<file path="src/rtl/latch_stage_skid.sv">
// Handshaked pipeline-stage register with a 2-entry skid buffer, synchronous flush
// and a saturating stall-cycle counter. The ready signal never depends on out_ready.
module latch_stage_skid #(
    parameter int DATA_WIDTH  = 38,
    parameter int COUNT_WIDTH = 16
) (
    input  logic                   clock,
    input  logic                   reset,
    input  logic                   flush,
    input  logic                   in_valid,
    output logic                   in_ready,
    input  logic [DATA_WIDTH-1:0]  in_data,
    output logic                   out_valid,
    input  logic                   out_ready,
    output logic [DATA_WIDTH-1:0]  out_data,
    output logic [COUNT_WIDTH-1:0] stall_count
);

    // Valid/ready: a word moves on an edge where both valid and ready are high;
    // valid must not drop and data must not change until that edge happens.

    logic                   r_main_valid;
    logic [DATA_WIDTH-1:0]  r_main_data;
    logic                   r_skid_valid;
    logic [DATA_WIDTH-1:0]  r_skid_data;
    logic [COUNT_WIDTH-1:0] r_stall_count;

    logic w_in_ready;
    logic w_in_fire;
    logic w_main_free;
    logic w_stalled;

    assign w_in_ready  = !r_skid_valid && !flush;
    assign w_in_fire   = in_valid && w_in_ready;
    assign w_main_free = !r_main_valid || out_ready;
    assign w_stalled   = r_main_valid && !out_ready;

    always_ff @(posedge clock) begin
        if (reset) begin
            r_main_valid  <= 1'b0;
            r_main_data   <= '0;
            r_skid_valid  <= 1'b0;
            r_skid_data   <= '0;
            r_stall_count <= '0;
        end else begin
            if (flush) begin
                r_main_valid <= 1'b0;
                r_main_data  <= '0;
                r_skid_valid <= 1'b0;
                r_skid_data  <= '0;
            end else if (w_main_free) begin
                // The skid word is older than anything upstream, so it drains first.
                if (r_skid_valid) begin
                    r_main_valid <= 1'b1;
                    r_main_data  <= r_skid_data;
                    r_skid_valid <= 1'b0;
                end else if (w_in_fire) begin
                    r_main_valid <= 1'b1;
                    r_main_data  <= in_data;
                end else begin
                    r_main_valid <= 1'b0;
                end
            end else if (w_in_fire) begin
                r_skid_valid <= 1'b1;
                r_skid_data  <= in_data;
            end

            if (!flush && w_stalled && (r_stall_count != {COUNT_WIDTH{1'b1}})) begin
                r_stall_count <= r_stall_count + 1'b1;
            end
        end
    end

    assign in_ready    = w_in_ready;
    assign out_valid   = r_main_valid;
    assign out_data    = r_main_data;
    assign stall_count = r_stall_count;

endmodule

</file>
<file path="config.mk">
export PLATFORM = ihp-sg13g2
export DESIGN_NAME = latch_stage_skid
export DESIGN_NICKNAME = d
export VERILOG_FILES = /design/src/rtl/latch_stage_skid.sv
export SDC_FILE = /design/constraint.sdc
export NUM_CORES = 1
export LEC_CHECK = 0
export BUFFER_PORTS_ARGS = -buffer_cell sg13g2_buf_2
export CAP_MARGIN = 0
export CORE_MARGIN = 30
export CORE_UTILIZATION = 25
export DETAILED_ROUTE_END_ITERATION = 7
export HOLD_SLACK_MARGIN = 0.03
export MAX_ROUTING_LAYER = Metal4
export SLEW_MARGIN = 30
export SYNTH_ARGS = -nofsm -noshare
export SYNTH_HDL_FRONTEND = slang
export SYNTH_SLANG_ARGS = --single-unit
export TNS_END_PERCENT = 5
</file>
<file path="constraint.sdc">
create_clock -name clock -period 1.3 [get_ports clock]
set_clock_uncertainty 0.2 [all_clocks]
set_input_delay 0.13 -clock clock [delete_from_list [all_inputs] [get_ports clock]]
set_output_delay 0.13 -clock clock [all_outputs]
set_load 0.05 [all_outputs]
</file>
==> results.md, run 1 <==
- Status: finished with violations
- Failing checks: fanout limit
- Seq pwr share: 54.1%
- Power Total: 7.371 mW
- Max-slew headroom: 90.58%
- Root Driver: buf_8
- Die Ht: 242.5 um
- Detailed router's first-iteration violation count: 182
- Crit start category: register
- IO Pins: 99
- Commonest non-fill, non-tap cell in the layout: buf_2
- Post-DP Area: 10390 um2
- Worst-Margin Slew: 0.2363 ns
- Post-Place Worst Slack: -0.0008099 ns
- Synth cell types: 25
- CP Max Fanout: 3
- Gr usage total: 6.084%
- Metal2 Routed Length: 11180 um
- Total routed wirelength: 19040 um
- Hold Fails Final Rpt: 0
- Fmax: 794.0 MHz
- Vias in the first global route: 4268
- Global-route wire length before repair: 28910 um
- Unrepaired setup endpoints after global routing: yes
- Fill cells: 2130
- Logic pwr share: 6.9%
- Post-layout nets: 827
- Area Growth Syn to Fin: 44.73%
- Max-fanout violation count: 1
- Most frequent cells in the layout: 112 x buf_2, 94 x tiehi, 89 x nor2_1
- Setup violators final: 0
- Die area: 58810 um2
- Initial antenna violation count: 0
- Post-DP HPWL: 15050 um
- Num rows: 48
- Metal4 WL: 262 um
- Switching Share: 16.33%
- Well tap count: 0
- Total CTS buffers: 17
- Die X-Extent: 242.5 um
- Placed cells: 721
- Min Clock Period, post-route: 1.259 ns
- Clock power frac: 39.1%
- Max Cap Violations: 0
- Worst EP required: 1.27 ns
- CTS tree: built
- Reg area: 4623 um2
- Hold Crit Class: input pin to register
- ANT cells: 0
- Yosys warning total: 1
- Fin cells: 797
- Min setup slack post-route: 0.04054 ns
- Max Buffers Root-to-Sink: 2
- CTS Sinks: 94
- Share of layout cells above drive strength 1: 22.08%
- Worst vdd ir: 9.036 mV
- WP data arrival: 1.23 ns
- Wire per inst: 23.89 um
- WHS: 0.03891 ns
- Vias per cell: 5.036
- TritonRoute pass-1 iters: 4
- CTS clk-pin slew, worst paths: 0.03 ns
- Sequential element share of the synthesized area: 55.29%
- Largest net degree at the start of global routing: 17
- Final ANT Viol Nets: 0
- Post-CTS Setup Inserts: 0
- Area contributors post-synth: dfrbpq_1 55%, mux2_1 9.4%, nor2_1 7.9%
- Avg Cell Area, Syn: 16.89 um2
- RePlAce Congestion: 0.6041
- Cell internal pwr: 6.167 mW
- Critical Path End Type: register
- Initial Util: 25.23%
- Core ar.: 33010 um2
- Classification of the worst setup path: register to register
- Area of the multi-input gates: 3395 um2
- Metal3 WL: 7599 um
- Sw power: 1.203 mW
- CTS H-tree lvls: 4
- Total gr overflow: 0
- #FFs+latches synth: 94
- DRC violations left: 0
- Design area: 12050 um2
- # port buffers: 98
- Worst skew pair latency: 0.30 ns
- P per Cell Area: 611.6 nW/um2
- Leak pwr: 1378 nW
- Top cell type's share of synthesized area: 55.29%
- Synth Flop Type: dfrbpq_1
- Post-Synthesis Cells: 493
- Slew Limit Fails: 0
- Crit share post-route: 96.88%
- Netlist Area Pre-Place: 8328 um2
- Largest area contributor in the netlist: dfrbpq_1
- Via count: 4014
[routing by layer]
metal	share of wire, %	GRT usage, %
Metal3	40	6.525
Metal4	1.4	0
Metal2	59	11.61
Metal5	0	-
[final cells by class]
cell class	instances	area share, %
Multi-Input combinational cell	351	28.16
Tie cell	94	5.660
Sequential cell	94	38.36
Clock inverter	2	0.09032
Timing Repair Buffer	216	20.28
Inverter	10	0.4516
Clock buffer	30	7.000
[critical path, cell delays in order (launching register included)]
cell and delay, ns:
dfrbpq_2 0.18, buf_1 0.08, nand2b_2 0.08, buf_2 0.10, dlygate4sd3_1 0.39, nor3_1 0.10
[through the flow]
step | utilization, % | TNS, ns
floorplan | - | -0.01899
global placement | 31.48 | 0
detailed placement | 31.48 | -0.0008099
CTS | 36.30 | 0
global route | 36.52 | -0.1002
finish | 36.52 | 0
[synth_stat cells (4+ instances only)]
master and count:
buf_1 16, a21oi_1 50, buf_2 18, inv_1 10, o21ai_1 4, and4_1 5
mux2_1 43, nand4_1 5, nand3_1 7, nand2_1 81, nor2b_1 4, nor2_1 91
dfrbpq_1 94, nor3_1 49
[flip-flops by register name (all words and copies together), names as in the netlist]
signal        count
r_skid_valid      1
out_data         38
out_valid         1
stall_count      16
r_skid_data      38
[logic make-up (layout without fill, tap and decap cells)]
logic type / after synthesis / after routing / share of synthesized area, %
buf+inv: 47 / 258 / 4.532
compound gates: 57 / 57 / 6.383
simple gates: 251 / 251 / 24.34
flops: 94 / 94 / 55.29
mux: 43 / 43 / 9.368
other cells: 1 / 94 / 0.08715
[power groups by stage]
| stage | Sequential [mW] | Clock [mW] | Combinational (mW) |
|---|---|---|---|
| finish | 3.99 | 2.88 | 0.505 |
| global route | 3.99 | 3.08 | 0.556 |
| CTS | 3.99 | 2.95 | 0.507 |
| detailed placement | 4.02 | 0 | 0.417 |
| global placement | 4.02 | 0 | 0.416 |
| floorplan | 4.09 | 0 | 0.177 |
[what timing repair did]
item,CTS,global route
hold buffers,45,0
endpoints found under the hold margin,91,0
setup endpoints to repair,0,70
resized for setup,0,16
[final timing paths]
kind	startpoint	endpoint	slack (ns)	cells past startpoint
max	out_valid$_SDFFE_PP0P_	r_skid_valid$_SDFFE_PP0P_	0.04	5
min	flush	r_skid_data[37]$_SDFFE_PP0P_	0.04	5
max reg2reg	out_valid$_SDFFE_PP0P_	r_skid_valid$_SDFFE_PP0P_	0.04	5
min reg2reg	r_skid_data[27]$_SDFFE_PP0P_	r_skid_data[27]$_SDFFE_PP0P_	0.09	2
Note: power is estimated with default switching activity, not from simulation.
==> run 2, diff against run 1 <==
- CTS_BUF_LIST: default -> sg13g2_buf_16
==> results.md, run 2 (synthesis gave the netlist of run 1 again) <==
- Seq pwr share: 54.4%
- Initial Util: 25.23%
- Critical path's slowest cell: dfrbpq_2
- Worst EP required: 1.20 ns
- End point of the worst hold path: stall_count[2]$_SDFFE_PP0P_
- Min Clock Period, post-route: 1.263 ns
- Worst r2r src: stall_count[3]$_SDFFE_PP0P_
- Cell internal pwr: 6.123 mW
- Hold Fails Final Rpt: 0
- Max-slew headroom: 90.58%
- Well tap count: 0
- Num rows: 48
- Max Buffers Root-to-Sink: 2
- Wire per inst: 23.85 um
- Via count: 3971
- Critical-path cell list: and4_1 -> nand4_1 -> buf_4 -> nor4_2 -> mux2_1
- GR Util Metal2: 11.50%
- Crit share post-route: 97.15%
- CP max stage delay: 0.20 ns
- DRC violations left: 0
- CTS H-tree lvls: 4
- Total gr overflow: 0
- Fmax: 791.8 MHz
- Top Usage Layer GRT: Metal2
- Vias in the first global route: 4244
- CP Launch Point: stall_count[3]$_SDFFE_PP0P_
- WP data arrival: 1.16 ns
- Total routed wirelength: 18920 um
- Vias per cell: 5.008
- Post-DP HPWL: 15050 um
- CTS clk-pin slew, worst paths: 0.03 ns
- Area Growth Syn to Fin: 43.40%
- Total CTS buffers: 17
- Hold Path Origin: reset
- Metal4 Use GR: 0%
- Die X-Extent: 242.5 um
- Commonest non-fill, non-tap cell in the layout: buf_2
- Classification of the worst setup path: register to register
- Final ANT Viol Nets: 0
- Crit path max-delay family: simple AND/OR/NAND/NOR gates
- Max Cap Violations: 0
- CTS Sinks: 94
- Crit start category: register
- Hold Crit Class: input pin to register
- ANT cells: 0
- Placed cells: 721
- Worst-Margin Slew: 0.2362 ns
- FF-to-FF setup slack: 0.04 ns
- Fin cells: 793
- Clock power frac: 38.9%
- Logic pwr share: 6.7%
- Die Ht: 242.5 um
- Max-fanout violation count: 1
- Total Neg Setup Slack: 0 ns
- Worst reg2reg path endpoint: stall_count[10]$_SDFFE_PP0P_
- Metal3 usage: 6.478%
- Setup violators final: 0
- Post-layout nets: 823
- Status: finished with violations
- CTS tree: built
- Largest net degree at the start of global routing: 17
- Slew Limit Fails: 0
- Failing checks: fanout limit
- Switching Share: 16.54%
- Die area: 58810 um2
- Buffers & Inverters on Critical Path: 1
- Unrepaired setup endpoints after global routing: yes
- Worst vdd ir: 6.307 mV
- IO Pins: 99
- Root Driver: buf_16
- Path depth of the worst reg2reg path: 5
- CP Max Fanout: 5
- # port buffers: 98
- Worst skew pair latency: 0.22 ns
- Gr usage total: 6.034%
- Global-route wire length before repair: 28710 um
- Most frequent cells in the layout: 115 x buf_2, 94 x tiehi, 89 x nor2_1
- Sw power: 1.214 mW
- Initial antenna violation count: 0
- Critical Path End Type: register
- RePlAce Congestion: 0.6041
- Detailed router's first-iteration violation count: 187
- P per Cell Area: 614.5 nW/um2
- Core ar.: 33010 um2
- Post-CTS Setup Inserts: 0
- Leak pwr: 1383 nW
- TritonRoute pass-1 iters: 4
- WHS Path Cells: 5
- Share of layout cells above drive strength 1: 21.82%
[run 2: changes by cell type in the layout (fill, tap and decap cells not counted), sizes merged]
cell and delta:
inv +13, buf -12, dlygate4sd3 -5
[run 2: repair_timing]
item / 4_1_cts / 5_1_grt
gates resized for setup: 0 / 9
hold endpoints to repair: 80 / 0
hold buffers: 40 / 0
endpoints found under the setup margin: 0 / 43
[run 2: through the flow]
stage	util, %	hold slack, ns	worst slack [ns]	instance area, um2	total power, mW
floorplan	-	0.03576	-0.01549	9038	4.267
global placement	31.48	0.08319	0.02576	10390	4.439
global route	36.18	0.04269	-0.03622	11940	7.584
CTS	36.04	0.03374	0.004350	11900	7.409
finish	36.18	0.04457	0.03699	11940	7.339
detailed placement	31.48	0.08625	-0.0008099	10390	4.440
[run 2: metal layers]
layer   share of wire [%]  wire length, um  up-vias
Metal3                 40             7525       34
Metal1                  -                -     2221
Metal2                 59            11180     1716
Metal5                  0                0        -
Metal4                1.1              210        0
[run 2: final cells by class]
type,instances,area (um2)
Clock buffer,17,771.1
Clock inverter,15,81.65
Fill cell,2132,21070
Inverter,10,54.43
Multi-Input combinational cell,351,3386
Sequential cell,94,4623
Tie cell,94,682.2
Timing Repair Buffer,212,2344
[run 2: worst max-delay path by stage]
| stage | to | slack [ns] | cells past startpoint |
|---|---|---|---|
| 6_report | stall_count[10]$_SDFFE_PP0P_ | 0.04 | 5 |
| 3_3_place_gp | stall_count[10]$_SDFFE_PP0P_ | 0.03 | 5 |
| 2_1_floorplan | stall_count[10]$_SDFFE_PP0P_ | -0.02 | 6 |
| 4_1_cts | r_skid_data[12]$_SDFFE_PP0P_ | 0.004 | 7 |
| 5_1_grt | stall_count[14]$_SDFFE_PP0P_ | -0.04 | 6 |
| 3_5_place_dp | r_skid_data[12]$_SDFFE_PP0P_ | -0.0008 | 7 |
[run 2: power by group through the flow]
stage	Clock (mW)	Sequential [mW]	Combinational, mW
final	2.85	3.99	0.494
after global routing	3.05	3.99	0.544
after global placement	0	4.02	0.416
after CTS	2.92	3.99	0.498
after floorplan	0	4.09	0.177
after detailed placement	0	4.02	0.417
[run 2: worst reg2reg max path, stage by stage (launching register included)]
cell and delay (ns):
dfrbpq_2 0.20, and4_1 0.18, nand4_1 0.13, buf_4 0.12, nor4_2 0.14, mux2_1 0.18
==> run 3, diff against run 2 <==
- CELL_PAD_IN_SITES_DETAIL_PLACEMENT: default -> 0
- CELL_PAD_IN_SITES_GLOBAL_PLACEMENT: default -> 1
- CTS_CLUSTER_DIAMETER: default -> 100
- PLACE_DENSITY_LB_ADDON: default -> 0.1
==> results.md, run 3 (synthesis gave the netlist of run 1 again) <==
- Total CTS buffers: 17
- Wire per inst: 24.87 um
- Clock power frac: 38.9%
- CP max stage delay: 0.19 ns
- Core ar.: 33010 um2
- CTS clk-pin slew, worst paths: 0.03 ns
- Max Cap Violations: 0
- Setup violators final: 3
- Critical path's slowest cell: dfrbpq_2
- Worst r2r src: stall_count[2]$_SDFFE_PP0P_
- Share of layout cells above drive strength 1: 21.40%
- Post-DP HPWL: 15850 um
- Crit-path most repeated cell: buf_2
- Power Total: 7.349 mW
- Switching Share: 16.68%
- Area Growth Syn to Fin: 44.03%
- Unrepaired setup endpoints after global routing: yes
- WP data arrival: 1.22 ns
- Worst-Margin Slew: 0.2373 ns
- Vias per cell: 4.971
- Die area: 58810 um2
- FF-to-FF setup slack: -0.03 ns
- Cell internal pwr: 6.122 mW
- Status: finished with violations
- CTS tree: built
- End point of the worst hold path: stall_count[4]$_SDFFE_PP0P_
- Classification of the worst setup path: register to register
- Max Buffers Root-to-Sink: 2
- Die Ht: 242.5 um
- Min setup slack post-route: -0.02729 ns
- Sw power: 1.226 mW
- WHS Path Cells: 4
- Final ANT Viol Nets: 0
- Min Clock Period, post-route: 1.327 ns
- Logic pwr share: 6.8%
- CTS H-tree lvls: 4
- # port buffers: 98
- Critical-path cell list: nand4_1 -> buf_2 -> nor4_2 -> buf_2 -> buf_1 -> and4_1 -> nor3_1
- Worst skew pair latency: 0.22 ns
- Path depth of the worst reg2reg path: 7
- Vias in the first global route: 4374
- Fmax: 753.4 MHz
- Max-fanout violation count: 1
- IO Pins: 99
- RePlAce Congestion: 0.6173
- Max-slew headroom: 90.53%
- Total routed wirelength: 19870 um
- Worst reg2reg path endpoint: stall_count[11]$_SDFFE_PP0P_
- Global-route wire length before repair: 30160 um
- CTS Sinks: 94
- Hold Crit Class: input pin to register
- Well tap count: 0
- Via count: 3972
- DRC violations left: 0
- Critical Path End Type: register
- Failing checks: fanout limit, setup timing
- Total gr overflow: 0
- Commonest non-fill, non-tap cell in the layout: buf_2
- Seq pwr share: 54.3%
- Buffers & Inverters on Critical Path: 3
- P per Cell Area: 612.7 nW/um2
- Num rows: 48
- Fin util: 36.34%
- Crit share post-route: 102.1%
- CP Max Fanout: 8
- Gr usage total: 6.426%
- Crit start category: register
- Hold Path Origin: flush
- Slew Limit Fails: 0
- Root Driver: buf_16
- TritonRoute pass-1 iters: 4
- Die X-Extent: 242.5 um
- Leak pwr: 1373 nW
- Worst vdd ir: 6.390 mV
- Hold Fails Final Rpt: 0
- Initial antenna violation count: 0
- Crit path max-delay family: simple AND/OR/NAND/NOR gates
- Initial Util: 25.23%
- Post-layout nets: 831
- Most frequent cells in the layout: 114 x buf_2, 94 x tiehi, 89 x nor2_1
- Worst EP required: 1.20 ns
- Largest net degree at the start of global routing: 17
- Detailed router's first-iteration violation count: 117
- ANT cells: 0
==> run 3: per-layer routing <==
| metal | wire length, um | vias to the layer above | global-route usage, % |
|---|---|---|---|
| Metal5 | 0 | - | - |
| Metal4 | 47 | 0 | 0 |
| Metal3 | 8406 | 13 | 7.248 |
| Metal2 | 11420 | 1725 | 11.81 |
| Metal1 | - | 2234 | - |
==> run 3: power by group through the flow <==
stage	sequential, mW	combinational [mW]	clock, mW
after detailed placement	4.02	0.423	0
final	3.99	0.498	2.86
after floorplan	4.09	0.177	0
after global placement	4.02	0.425	0
after global routing	3.99	0.551	3.06
after CTS	3.99	0.505	2.95
==> run 3: worst max path at each step <==
stage	start	end	slack [ns]	depth (start not counted)
2_1_floorplan	out_valid$_SDFFE_PP0P_	stall_count[10]$_SDFFE_PP0P_	-0.02	6
3_3_place_gp	stall_count[5]$_SDFFE_PP0P_	stall_count[10]$_SDFFE_PP0P_	-0.08	5
3_5_place_dp	out_valid$_SDFFE_PP0P_	stall_count[9]$_SDFFE_PP0P_	-0.06	5
4_1_cts	stall_count[5]$_SDFFE_PP0P_	stall_count[12]$_SDFFE_PP0P_	-0.03	5
5_1_grt	stall_count[2]$_SDFFE_PP0P_	stall_count[14]$_SDFFE_PP0P_	-0.15	6
6_report	stall_count[2]$_SDFFE_PP0P_	stall_count[11]$_SDFFE_PP0P_	-0.03	7
==> run 3: timing repair <==
item | in CTS | in global routing
pin swaps | 3 | 8
gates resized for setup | 1 | 12
endpoints found under the hold margin | 83 | 0
setup buffers | 0 | 3
hold buffers | 43 | 0
endpoints found under the setup margin | 43 | 69
==> run 3: tightest hold or removal path: cells and delay by family <==
family / cells / cell delay, ns
AO/OA/AOI/OAI: 1 / 0.06
buffers and inverters: 2 / 0.17
AND/OR/NAND/NOR: 1 / 0.05
==> run 3: layout make-up <==
| class | instances | area (um2) |
|---|---|---|
| Clock buffer | 17 | 771.1 |
| Clock inverter | 13 | 70.76 |
| Fill cell | 2170 | 21010 |
| Inverter | 10 | 54.43 |
| Multi-Input combinational cell | 351 | 3382 |
| Sequential cell | 94 | 4623 |
| Tie cell | 94 | 682.2 |
| Timing Repair Buffer | 220 | 2411 |
==> run 3: stage by stage <==
step	cells	worst slack (ns)	setup TNS [ns]	hold WS (ns)	instance area (um2)
after CTS	796	-0.03292	-0.05560	0.05338	11910
after global placement	723	-0.07622	-0.3089	0.08542	10360
after floorplan	586	-0.01549	-0.01899	0.03576	9038
after detailed placement	723	-0.06060	-0.7290	0.08941	10360
after global routing	799	-0.1458	-1.092	0.06700	12000
final	799	-0.02729	-0.04877	0.07477	12000
